## src/rtl/tone_scheduler_if.sv

```systemverilog
// tone_scheduler_if: key/play inputs and tone-generator outputs of the tone scheduler.
interface tone_scheduler_if;
    logic [6:0]  SW;
    logic        PLAY;
    logic        TONE_EN;
    logic [23:0] HALF_PERIOD;
    logic [2:0]  NOTE;
    logic        BUSY;
    logic        DONE;
    modport master (output SW, PLAY, input TONE_EN, HALF_PERIOD, NOTE, BUSY, DONE);
    modport slave  (input SW, PLAY, output TONE_EN, HALF_PERIOD, NOTE, BUSY, DONE);
endinterface

```

## src/rtl/tone_scheduler.sv

```systemverilog
// tone_scheduler: arbitrates piano keys and a 16-step melody ROM into a tone divisor/enable.
// Define TONE_SCHED_LOOP_EN to repeat the melody until a key press or reset.
module tone_scheduler #(
    parameter int CLK_HZ      = 12000000,
    parameter int BEAT_CYCLES = 3000000,
    parameter int GAP_CYCLES  = 600000
) (
    input logic CLK_IN,
    input logic RST,
    tone_scheduler_if.slave bus
);
`ifdef TONE_SCHED_LOOP_EN
    localparam bit LOOP = 1'b1;
`else
    localparam bit LOOP = 1'b0;
`endif
    typedef enum logic [1:0] {IDLE, KEY, SEQ_NOTE, SEQ_GAP} state_t;
    localparam logic [23:0] DIV [8] = '{24'd0, 24'(CLK_HZ / 1046), 24'(CLK_HZ / 1174),
        24'(CLK_HZ / 1318), 24'(CLK_HZ / 1396), 24'(CLK_HZ / 1566), 24'(CLK_HZ / 1760),
        24'(CLK_HZ / 1974)};
    // {end, note, beats-1}
    localparam logic [5:0] ROM [16] = '{
        {1'b0, 3'd1, 2'd0}, {1'b0, 3'd2, 2'd0}, {1'b0, 3'd3, 2'd0}, {1'b0, 3'd4, 2'd0},
        {1'b0, 3'd5, 2'd0}, {1'b0, 3'd5, 2'd1}, {1'b0, 3'd6, 2'd0}, {1'b0, 3'd6, 2'd0},
        {1'b0, 3'd5, 2'd1}, {1'b0, 3'd4, 2'd0}, {1'b0, 3'd4, 2'd0}, {1'b0, 3'd3, 2'd0},
        {1'b0, 3'd3, 2'd0}, {1'b0, 3'd2, 2'd0}, {1'b1, 3'd1, 2'd0}, {1'b0, 3'd0, 2'd0}};
    localparam logic [23:0] GAP_LAST = 24'(GAP_CYCLES - 1);

    state_t      state, state_nxt;
    logic [6:0]  sw_s1, sw_s2;
    logic [7:0]  held;
    logic [2:0]  grant, grant_nxt;
    logic [3:0]  step, step_nxt;
    logic [23:0] cnt, dur;
    logic        any_key, note_end, gap_end, last;
    logic        tone_en_d, busy_d, done_d;
    logic [2:0]  note_d;
    logic        tone_en_q, busy_q, done_q;
    logic [2:0]  note_q;
    logic [23:0] hp_q;

    // held[0] is a permanent "no key" slot so grant 0 never counts as held
    assign held     = {~sw_s2, 1'b0};
    assign any_key  = |held;
    assign last     = ROM[step][5];
    assign dur      = (24'(ROM[step][1:0]) + 24'd1) * 24'(BEAT_CYCLES);
    assign note_end = cnt == dur - 24'd1;
    assign gap_end  = cnt == GAP_LAST;

    always_comb begin
        grant_nxt = 3'd0;
        for (int i = 6; i >= 0; i--)
            if (held[i+1]) grant_nxt = 3'(i + 1);
        if (held[grant]) grant_nxt = grant;
    end

    always_ff @(posedge CLK_IN or posedge RST)
        if (RST) begin
            state <= IDLE;
            step  <= 4'd0;
            cnt   <= 24'd0;
            grant <= 3'd0;
            sw_s1 <= '1;
            sw_s2 <= '1;
        end else begin
            state <= state_nxt;
            step  <= step_nxt;
            cnt   <= (state_nxt != state || !busy_d) ? 24'd0 : cnt + 24'd1;
            grant <= grant_nxt;
            sw_s1 <= bus.SW;
            sw_s2 <= sw_s1;
        end

    always_comb begin
        state_nxt = state;
        step_nxt  = step;
        if (any_key) state_nxt = KEY;
        else case (state)
            IDLE:     if (bus.PLAY) begin
                          state_nxt = SEQ_NOTE;
                          step_nxt  = 4'd0;
                      end
            KEY:      state_nxt = IDLE;
            SEQ_NOTE: if (note_end) state_nxt = SEQ_GAP;
            SEQ_GAP:  if (gap_end) begin
                          state_nxt = (last && !LOOP) ? IDLE : SEQ_NOTE;
                          step_nxt  = last ? 4'd0 : step + 4'd1;
                      end
            default:  state_nxt = IDLE;
        endcase
    end

    // outputs are decoded from the next state so they register alongside it
    always_comb begin
        note_d    = state_nxt == KEY ? grant_nxt : state_nxt == SEQ_NOTE ? ROM[step_nxt][4:2] : 3'd0;
        tone_en_d = note_d != 3'd0;
        busy_d    = state_nxt == SEQ_NOTE || state_nxt == SEQ_GAP;
        done_d    = state == SEQ_GAP && gap_end && last && !any_key;
    end

    always_ff @(posedge CLK_IN or posedge RST)
        if (RST) begin
            tone_en_q <= 1'b0;
            note_q    <= 3'd0;
            hp_q      <= 24'd0;
            busy_q    <= 1'b0;
            done_q    <= 1'b0;
        end else begin
            tone_en_q <= tone_en_d;
            note_q    <= note_d;
            hp_q      <= DIV[note_d];
            busy_q    <= busy_d;
            done_q    <= done_d;
        end

    assign bus.TONE_EN     = tone_en_q;
    assign bus.NOTE        = note_q;
    assign bus.HALF_PERIOD = hp_q;
    assign bus.BUSY        = busy_q;
    assign bus.DONE        = done_q;
endmodule

```

## src/flat_wrapper.sv

```systemverilog
// flat-port wrapper written by rule: the top's interface ports become plain ports
module tone_scheduler_flat 
#(
    parameter int CLK_HZ      = 12000000,
    parameter int BEAT_CYCLES = 3000000,
    parameter int GAP_CYCLES  = 600000
)
  (CLK_IN, RST, bus_SW, bus_PLAY, bus_TONE_EN, bus_HALF_PERIOD, bus_NOTE, bus_BUSY, bus_DONE);
  tone_scheduler_if bus_i ();
  input logic CLK_IN;
  input logic RST;
  input wire logic [$bits(bus_i.SW)-1:0] bus_SW;
  input wire logic [$bits(bus_i.PLAY)-1:0] bus_PLAY;
  output wire logic [$bits(bus_i.TONE_EN)-1:0] bus_TONE_EN;
  output wire logic [$bits(bus_i.HALF_PERIOD)-1:0] bus_HALF_PERIOD;
  output wire logic [$bits(bus_i.NOTE)-1:0] bus_NOTE;
  output wire logic [$bits(bus_i.BUSY)-1:0] bus_BUSY;
  output wire logic [$bits(bus_i.DONE)-1:0] bus_DONE;
  assign bus_i.SW = bus_SW;
  assign bus_i.PLAY = bus_PLAY;
  assign bus_TONE_EN = bus_i.TONE_EN;
  assign bus_HALF_PERIOD = bus_i.HALF_PERIOD;
  assign bus_NOTE = bus_i.NOTE;
  assign bus_BUSY = bus_i.BUSY;
  assign bus_DONE = bus_i.DONE;
  tone_scheduler #(.CLK_HZ(CLK_HZ), .BEAT_CYCLES(BEAT_CYCLES), .GAP_CYCLES(GAP_CYCLES)) u_core (.CLK_IN(CLK_IN), .RST(RST), .bus(bus_i));
endmodule
```

## config.mk

```make
export PLATFORM = ihp-sg13g2
export DESIGN_NAME = tone_scheduler_flat
export DESIGN_NICKNAME = d
export VERILOG_FILES = /design/src/rtl/tone_scheduler_if.sv /design/src/rtl/tone_scheduler.sv /design/src/flat_wrapper.sv
export SDC_FILE = /design/constraint.sdc
export NUM_CORES = 1
export LEC_CHECK = 0
export ABC_AREA = 0
export BUFFER_PORTS_ARGS = -buffer_cell sg13g2_buf_4
export CAP_MARGIN = 20
export CORE_UTILIZATION = 46
export DETAILED_ROUTE_END_ITERATION = 6
export PLACE_DENSITY = 0.67
export SETUP_SLACK_MARGIN = 0.3
export SYNTH_ARGS = -nofsm -noshare
export SYNTH_HDL_FRONTEND = slang
export SYNTH_SLANG_ARGS = --single-unit
```

## constraint.sdc

```tcl
create_clock -name CLK_IN -period 2.5 [get_ports CLK_IN]
set_input_delay 0.125 -clock CLK_IN [delete_from_list [all_inputs] [get_ports CLK_IN]]
set_output_delay 0.125 -clock CLK_IN [all_outputs]
set_load 0.01 [all_outputs]
```

=== Word level (Yosys, flattened, before mapping) ===
Memories as Yosys holds them, arrays and structs flattened. A register that Yosys moved wholly into a read port is not among the register bits.
Cells that the tools add are included.

* Bits in registers: 53
* Memory bits (read-only): 384
* Input port bits: 10
* Output and inout bits: 30
* Word-level logic and storage cells: 72
* Memories: 3

{| class="wikitable"
|+ Memories
! name !! words !! bits a word !! read ports !! clocked after memory_dff !! write ports !! line !! text
|-
| (name not given) || 8 || 24 || 1 || 1 || 0 || tone_scheduler.sv:111 || <nowiki>hp_q <= DIV[note_d];</nowiki>
|-
| (name not given) || 16 || 6 || 1 || 0 || 0 || tone_scheduler.sv:95 || <nowiki>note_d = state_nxt == KEY ? grant_nxt : state_nxt == SEQ_NOTE ? ROM[step_nxt][4:2] : 3'd0;</nowiki>
|-
| (name not given) || 16 || 6 || 1 || 0 || 0 || tone_scheduler.sv:46 || <nowiki>assign dur = (24'(ROM[step][1:0]) + 24'd1) * 24'(BEAT_CYCLES);</nowiki>
|}

* Add/sub/neg operators: 4
* Multipliers: 1
* $lt $le $gt $ge: 3
* Equal/unequal tests: 9
* Multiplexer cells: 28
* Bitwise logic cells: 4
* Reductions and logical operators: 10

{| class="wikitable"
|+ Operator list
! cell !! count
|-
| $mux W3 || 10
|-
| $add A24 B1 Y24 const B || 1
|-
| $eq A24 B20 Y1 const B || 1
|-
| $eq A24 B24 Y1 || 1
|-
| $mul A24 B16 Y18 const B || 1
|-
| $mux W24 || 1
|-
| $sub A24 B1 Y24 const B || 1
|-
| $mux W4 || 4
|-
| $mux W6 || 2
|-
| $ge A5 B5 Y1 const B || 2
|-
| $mux W2 || 5
|-
| $mux W5 || 2
|-
| $not A4 Y5 || 2
|-
| $eq A2 B2 Y1 const B || 4
|-
| $pmux W2 S4 || 1
|-
| $pmux W4 S2 || 1
|-
| $not A7 Y7 || 1
|-
| $reduce_or A7 Y1 || 1
|-
| $add A4 B1 Y4 const B || 1
|-
| $eq A2 B1 Y1 const B || 2
|-
| $lt A3 B4 Y1 const B || 1
|-
| $not A3 Y4 || 1
|-
| $add A2 B1 Y3 const B || 1
|-
| $bmux W1 S3 || 1
|-
| 7 further kinds || 11
|}

=== Logic depth before layout (Yosys ltp) ===
* Depth after elaboration: 16
* Depth in mapped cells: 14
* Gate-level depth less buffers: 12

=== Worst setup path before layout ===
OpenSTA, ideal clock, no wires.

* Kind: register to register
* Start point: register u_core.cnt[0]
* End point: register u_core.hp_q[0] (netlist: u_core.bus.HALF_PERIOD[0])
* Data arrival time: 1,903 ps
* Data required time: 2,377 ps
* Setup slack: 474 ps
* Cell stages (with the launch flop): 14
* Buffers on the path: 2
* Period minus slack after synthesis: 2,026 ps
* Cells stage by stage: dfrbpq_1 and4_2 and3_1 buf_4 nand4_1 nor3_1 a21oi_2 inv_2 mux2_1 or4_1 a21o_1 buf_8 nor2_1 mux2_1

* Longest elaborated chain between the ends: 11

{| class="wikitable"
|+ Ends and longest elaborated chain
! item !! line !! text
|-
| start: declaration || tone_scheduler.sv:34 || <nowiki>logic [23:0] cnt, dur;</nowiki>
|-
| start signal: assignment || tone_scheduler.sv:68 || <nowiki>cnt <= (state_nxt != state || !busy_d) ? 24'd0 : cnt + 24'd1;</nowiki>
|-
| $eq A24 B20 Y1 || tone_scheduler.sv:48 || <nowiki>assign gap_end = cnt == GAP_LAST;</nowiki>
|-
| $mux W4 || tone_scheduler.sv:85 || <nowiki>SEQ_GAP: if (gap_end) begin</nowiki>
|-
| $pmux W4 S2 || tone_scheduler.sv:78 || <nowiki>else case (state)</nowiki>
|-
| $mux W4 || tone_scheduler.sv:77 || <nowiki>if (any_key) state_nxt = KEY;</nowiki>
|-
| named net u_core.step_nxt[2] || tone_scheduler.sv:33 || <nowiki>logic [3:0] step, step_nxt;</nowiki>
|-
| $not A4 Y5 (not written as such) || tone_scheduler.sv:95 ||
|-
| $mem_v2 Z16 W6 || n/a ||
|-
| $mux W5 (not written as such) (2 in series) || tone_scheduler.sv:95 ||
|-
| $mux W3 (2 in series) || tone_scheduler.sv:95 ||
|-
| named net u_core.note_d[0] || tone_scheduler.sv:37 || <nowiki>logic [2:0] note_d;</nowiki>
|-
| $not A3 Y4 (not written as such) || tone_scheduler.sv:111 ||
|-
| end: declaration || tone_scheduler.sv:40 || <nowiki>logic [23:0] hp_q;</nowiki>
|}

The timed path passes the listed nets, and every way through them passes these cells. The select of a mux whose other input is x is not followed.

=== Final worst setup path ===
* Start point: register u_core.cnt[0]
* End point: register u_core.hp_q[5] (netlist: u_core.bus.HALF_PERIOD[5])

* Longest elaborated chain between the ends: 11

{| class="wikitable"
|+ Ends and longest elaborated chain
! item !! line
|-
| $eq A24 B20 Y1 || tone_scheduler.sv:48
|-
| $mux W4 || tone_scheduler.sv:85
|-
| $pmux W4 S2 || tone_scheduler.sv:78
|-
| $mux W4 || tone_scheduler.sv:77
|-
| $not A4 Y5 (not written as such) || tone_scheduler.sv:95
|-
| $mem_v2 Z16 W6 || n/a
|-
| $mux W5 (not written as such) (2 in series) || tone_scheduler.sv:95
|-
| $mux W3 || tone_scheduler.sv:95
|-
| $mux W3 * || tone_scheduler.sv:95
|-
| $not A3 Y4 (not written as such) * || tone_scheduler.sv:111
|}

Every way passes the cells marked *; elsewhere a longest branch is shown, timed or not. The select of a mux whose other input is x is not followed.

==> results.cfg <==
[yosys]
yosysUniqueCellTypes = 38
synth_top_area_share_pct = 55.3
ys_top_cells_by_area = dfrbpq_1, nor2_1, xnor2_1, nand4_1, mux2_1
ys_seq_area_share_pct = 55.3
avgSynthCellArea_um2 = 17.9
ys_ff_latch = 62
netlist_area_um2 = 5490
yosys.area_share.simple_pct = 22.9
synth_comb_area_leader = simple AND/OR/NAND/NOR gates
synthTopCellsByCount = dfrbpq_1, nor2_1, inv_1
syn_inst = 307
synth.most_common_cell = dfrbpq_1
muxShareOfSynthArea_pct = 3.70
ys.flop_type = dfrbpq_1
yosys_warnings = 1
synth_compound_area_share_pct = 5.22
yosys.area.top_type = dfrbpq_1
synth_xor_area_share_pct = 6.87

[sta]
fin_setup_tns_ps = 0
fin_crit_sh_pct = 85.1
fin_ws_ps = 372
hold_viol = 0
drv_fanout = 1
tightest_slew_ps = 311
fmax_mhz = 470
clock_skew_ps = 3.74
rsz0062_at_grt = false
setup_violations = 0
fin_crit_ps = 2130
drv_slew = 0
relSlewSlack_pct = 87.6

[critical_path]
r2r_slack_ps = 370
r2r_start = u_core.cnt[0]
cp-end-kind = register
worst_r2r_endpoint = u_core.bus.HALF_PERIOD[5]
cp_slowest_stage_delay_ps = 220
rr_worst_depth = 12
crit_fanout = 7
startpoint = u_core.cnt[0]
critPathLaunchType = register
cp_data_arrival_time_ps = 2350
worstPathCellList = and4_2 -> and3_2 -> and4_2 -> nand4_1 -> buf_1 -> and4_1 -> mux2_1 -> or4_1 -> a21o_2 -> buf_2 -> mux2_2 -> inv_1
cp_common_cell = and4_2
cp_slowest_cell = dfrbpq_1
worstSetupPathType = reg2reg
critical_path_required_ps = 2720

[route]
drt-wirelength-per-cell_um = 22.3
via_per_inst = 5.92
drt_first_iter_violations = 123
drtAntennaViolNets = 0
dr.pass1.iters = 4
vias = 2238
drc = 0
finalWirelength_mm = 8.42

[cts]
cts_tree = built
cts_max_level = 4
cts_num_sinks = 62
cts_buffer_depth = 2
clock_latency_ps = 330
cts_root_buffer = buf_4
clkTransAtPathRegs_ps = 30
numCtsBuffers = 17

[grt]
grt_start_max_net_pins = 17
gr-total-overflow = 0
grt_antenna_before_repair = 0
grt_pass1_vias = 2210
grt_use_total_pct = 5.78
grt_pass1_wl_mm = 13.5

[power]
p_per_area_nw_per_um2 = 419
ir_worst_vdd_uv = 9090
power_leakage_nw = 349

[die]
die_w_um = 144
core_area_um2 = 11500
ios = 40
tap_cells = 0
die_y_um = 144
dieArea_um2 = 20800
rows = 28
start_util_pct = 47.6

[worst_hold_path]
hp-start = bus_PLAY
hold_depth = 5
hp-class = in2reg
hold_end = u_core.bus.BUSY

[placement]
numPlacedInstances = 340
portBuffers = 29
dp_hpwl_mm = 6.07
pre_cts_slack_ps = 282
globalplace.congestion = 0.507

[outcome]
status = finished, violations left
violations = max-fanout violations

[layout]
layoutNonFillerInstCount = 378
fin_nets = 388
synthToLayoutAreaGrowth_pct = 19.9
n_antenna_cell = 0
drive_gt1_share_pct = 19.0

[job]
maxCapViolations = 0
-- critical path: cells and delay by family (launching register included) --
family,cells,cell delay (ps)
mux,2,250
flops,1,220
simple gates,6,1110
compound gates,1,180
buf+inv,3,250
-- kinds of logic after synthesis --
kind of cell / Yosys count
AND/OR/NAND/NOR: 135
AO/OA/AOI/OAI: 27
XOR/XNOR: 26
multiplexers: 10
flip-flops: 62
buffers and inverters: 46
other: 1
-- final cells by class --
class	count	area (µm²)
clock buffer	17	392
clock inverter	2	10.9
multi-input combinational	198	2160
sequential	62	3040
timing repair buffer	64	764
fill	615	4950
inverter	25	147
tie	10	72.6
-- through the flow --
stage | power, mW | hold WS [ps] | cell area [µm²] | util (%)
3_3_place_gp | 1.99 | 184 | 5920 | 51.3
4_1_cts | 2.75 | 68.8 | 6450 | 55.9
2_1_floorplan | 1.83 | 176 | 5560 | -
6_report | 2.76 | 75.9 | 6590 | 57.1
5_1_grt | 2.88 | 91.3 | 6590 | 57.1
3_5_place_dp | 2.00 | 184 | 5920 | 51.3
-- cells in the final DEF, fill, tap and decap left out, types with 2 or more instances in the layout --
cell and count:
a22oi_1 2, dfrbpq_1 62, nor3_2 3, nor2b_1 3, xor2_1 10, dlygate4sd3_1 7
buf_4 31, xnor2_1 16, or4_1 2, nand2b_1 6, nor3_1 5, and2_1 15
nor4_2 5, and4_1 2, nand2_1 15, inv_1 23, buf_1 25, a221oi_1 2
buf_8 17, and2_2 2, nand4_1 14, a21oi_2 3, o21ai_1 6, nand3_1 8
and4_2 3, a21o_1 2, inv_2 3, nor4_1 3, mux2_1 8, a21oi_1 11
or2_1 3, tielo 10, nor2_1 43
-- per-layer routing --
layer	wire length, µm	track usage [%]	up-vias	share of wire [%]
Metal1	-	-	1200	-
Metal2	4520	15.1	977	54
Metal3	3570	8.65	61	42
Metal4	333	0.241	0	4.0
Metal5	0	0	-	0
-- flip-flops by register name (all words and copies together) (netlist names) --
| signal | count |
|---|---|
| u_core.bus.HALF_PERIOD | 12 |
| u_core.cnt | 24 |
| u_core.state | 1 |
| u_core.step | 4 |
| u_core.bus.BUSY | 1 |
| u_core.sw_s2 | 7 |
| u_core.bus.DONE | 1 |
| u_core.sw_s1 | 7 |
| u_core.grant | 3 |
| u_core.bus.NOTE | 2 |
-- power by group --
part / internal, mW / switching (mW)
registers: 1.51 / 0.0419
logic: 0.273 / 0.192
clock network: 0.484 / 0.262
-- repair_timing --
item	in CTS	in global routing
endpoints found under the hold margin	7	0
setup buffers	1	11
gates resized for setup	0	9
pin swaps	0	6
hold buffers	7	0
endpoints found under the setup margin	2	11
-- worst max path at each step --
stage,to,cells after the start
2_1_floorplan,u_core.bus.HALF_PERIOD[0],13
3_3_place_gp,u_core.bus.HALF_PERIOD[0],11
3_5_place_dp,u_core.bus.HALF_PERIOD[3],11
4_1_cts,u_core.bus.HALF_PERIOD[3],10
5_1_grt,u_core.bus.HALF_PERIOD[13],12
6_report,u_core.bus.HALF_PERIOD[5],12
No activity file was read; power rests on OpenSTA's default activity.
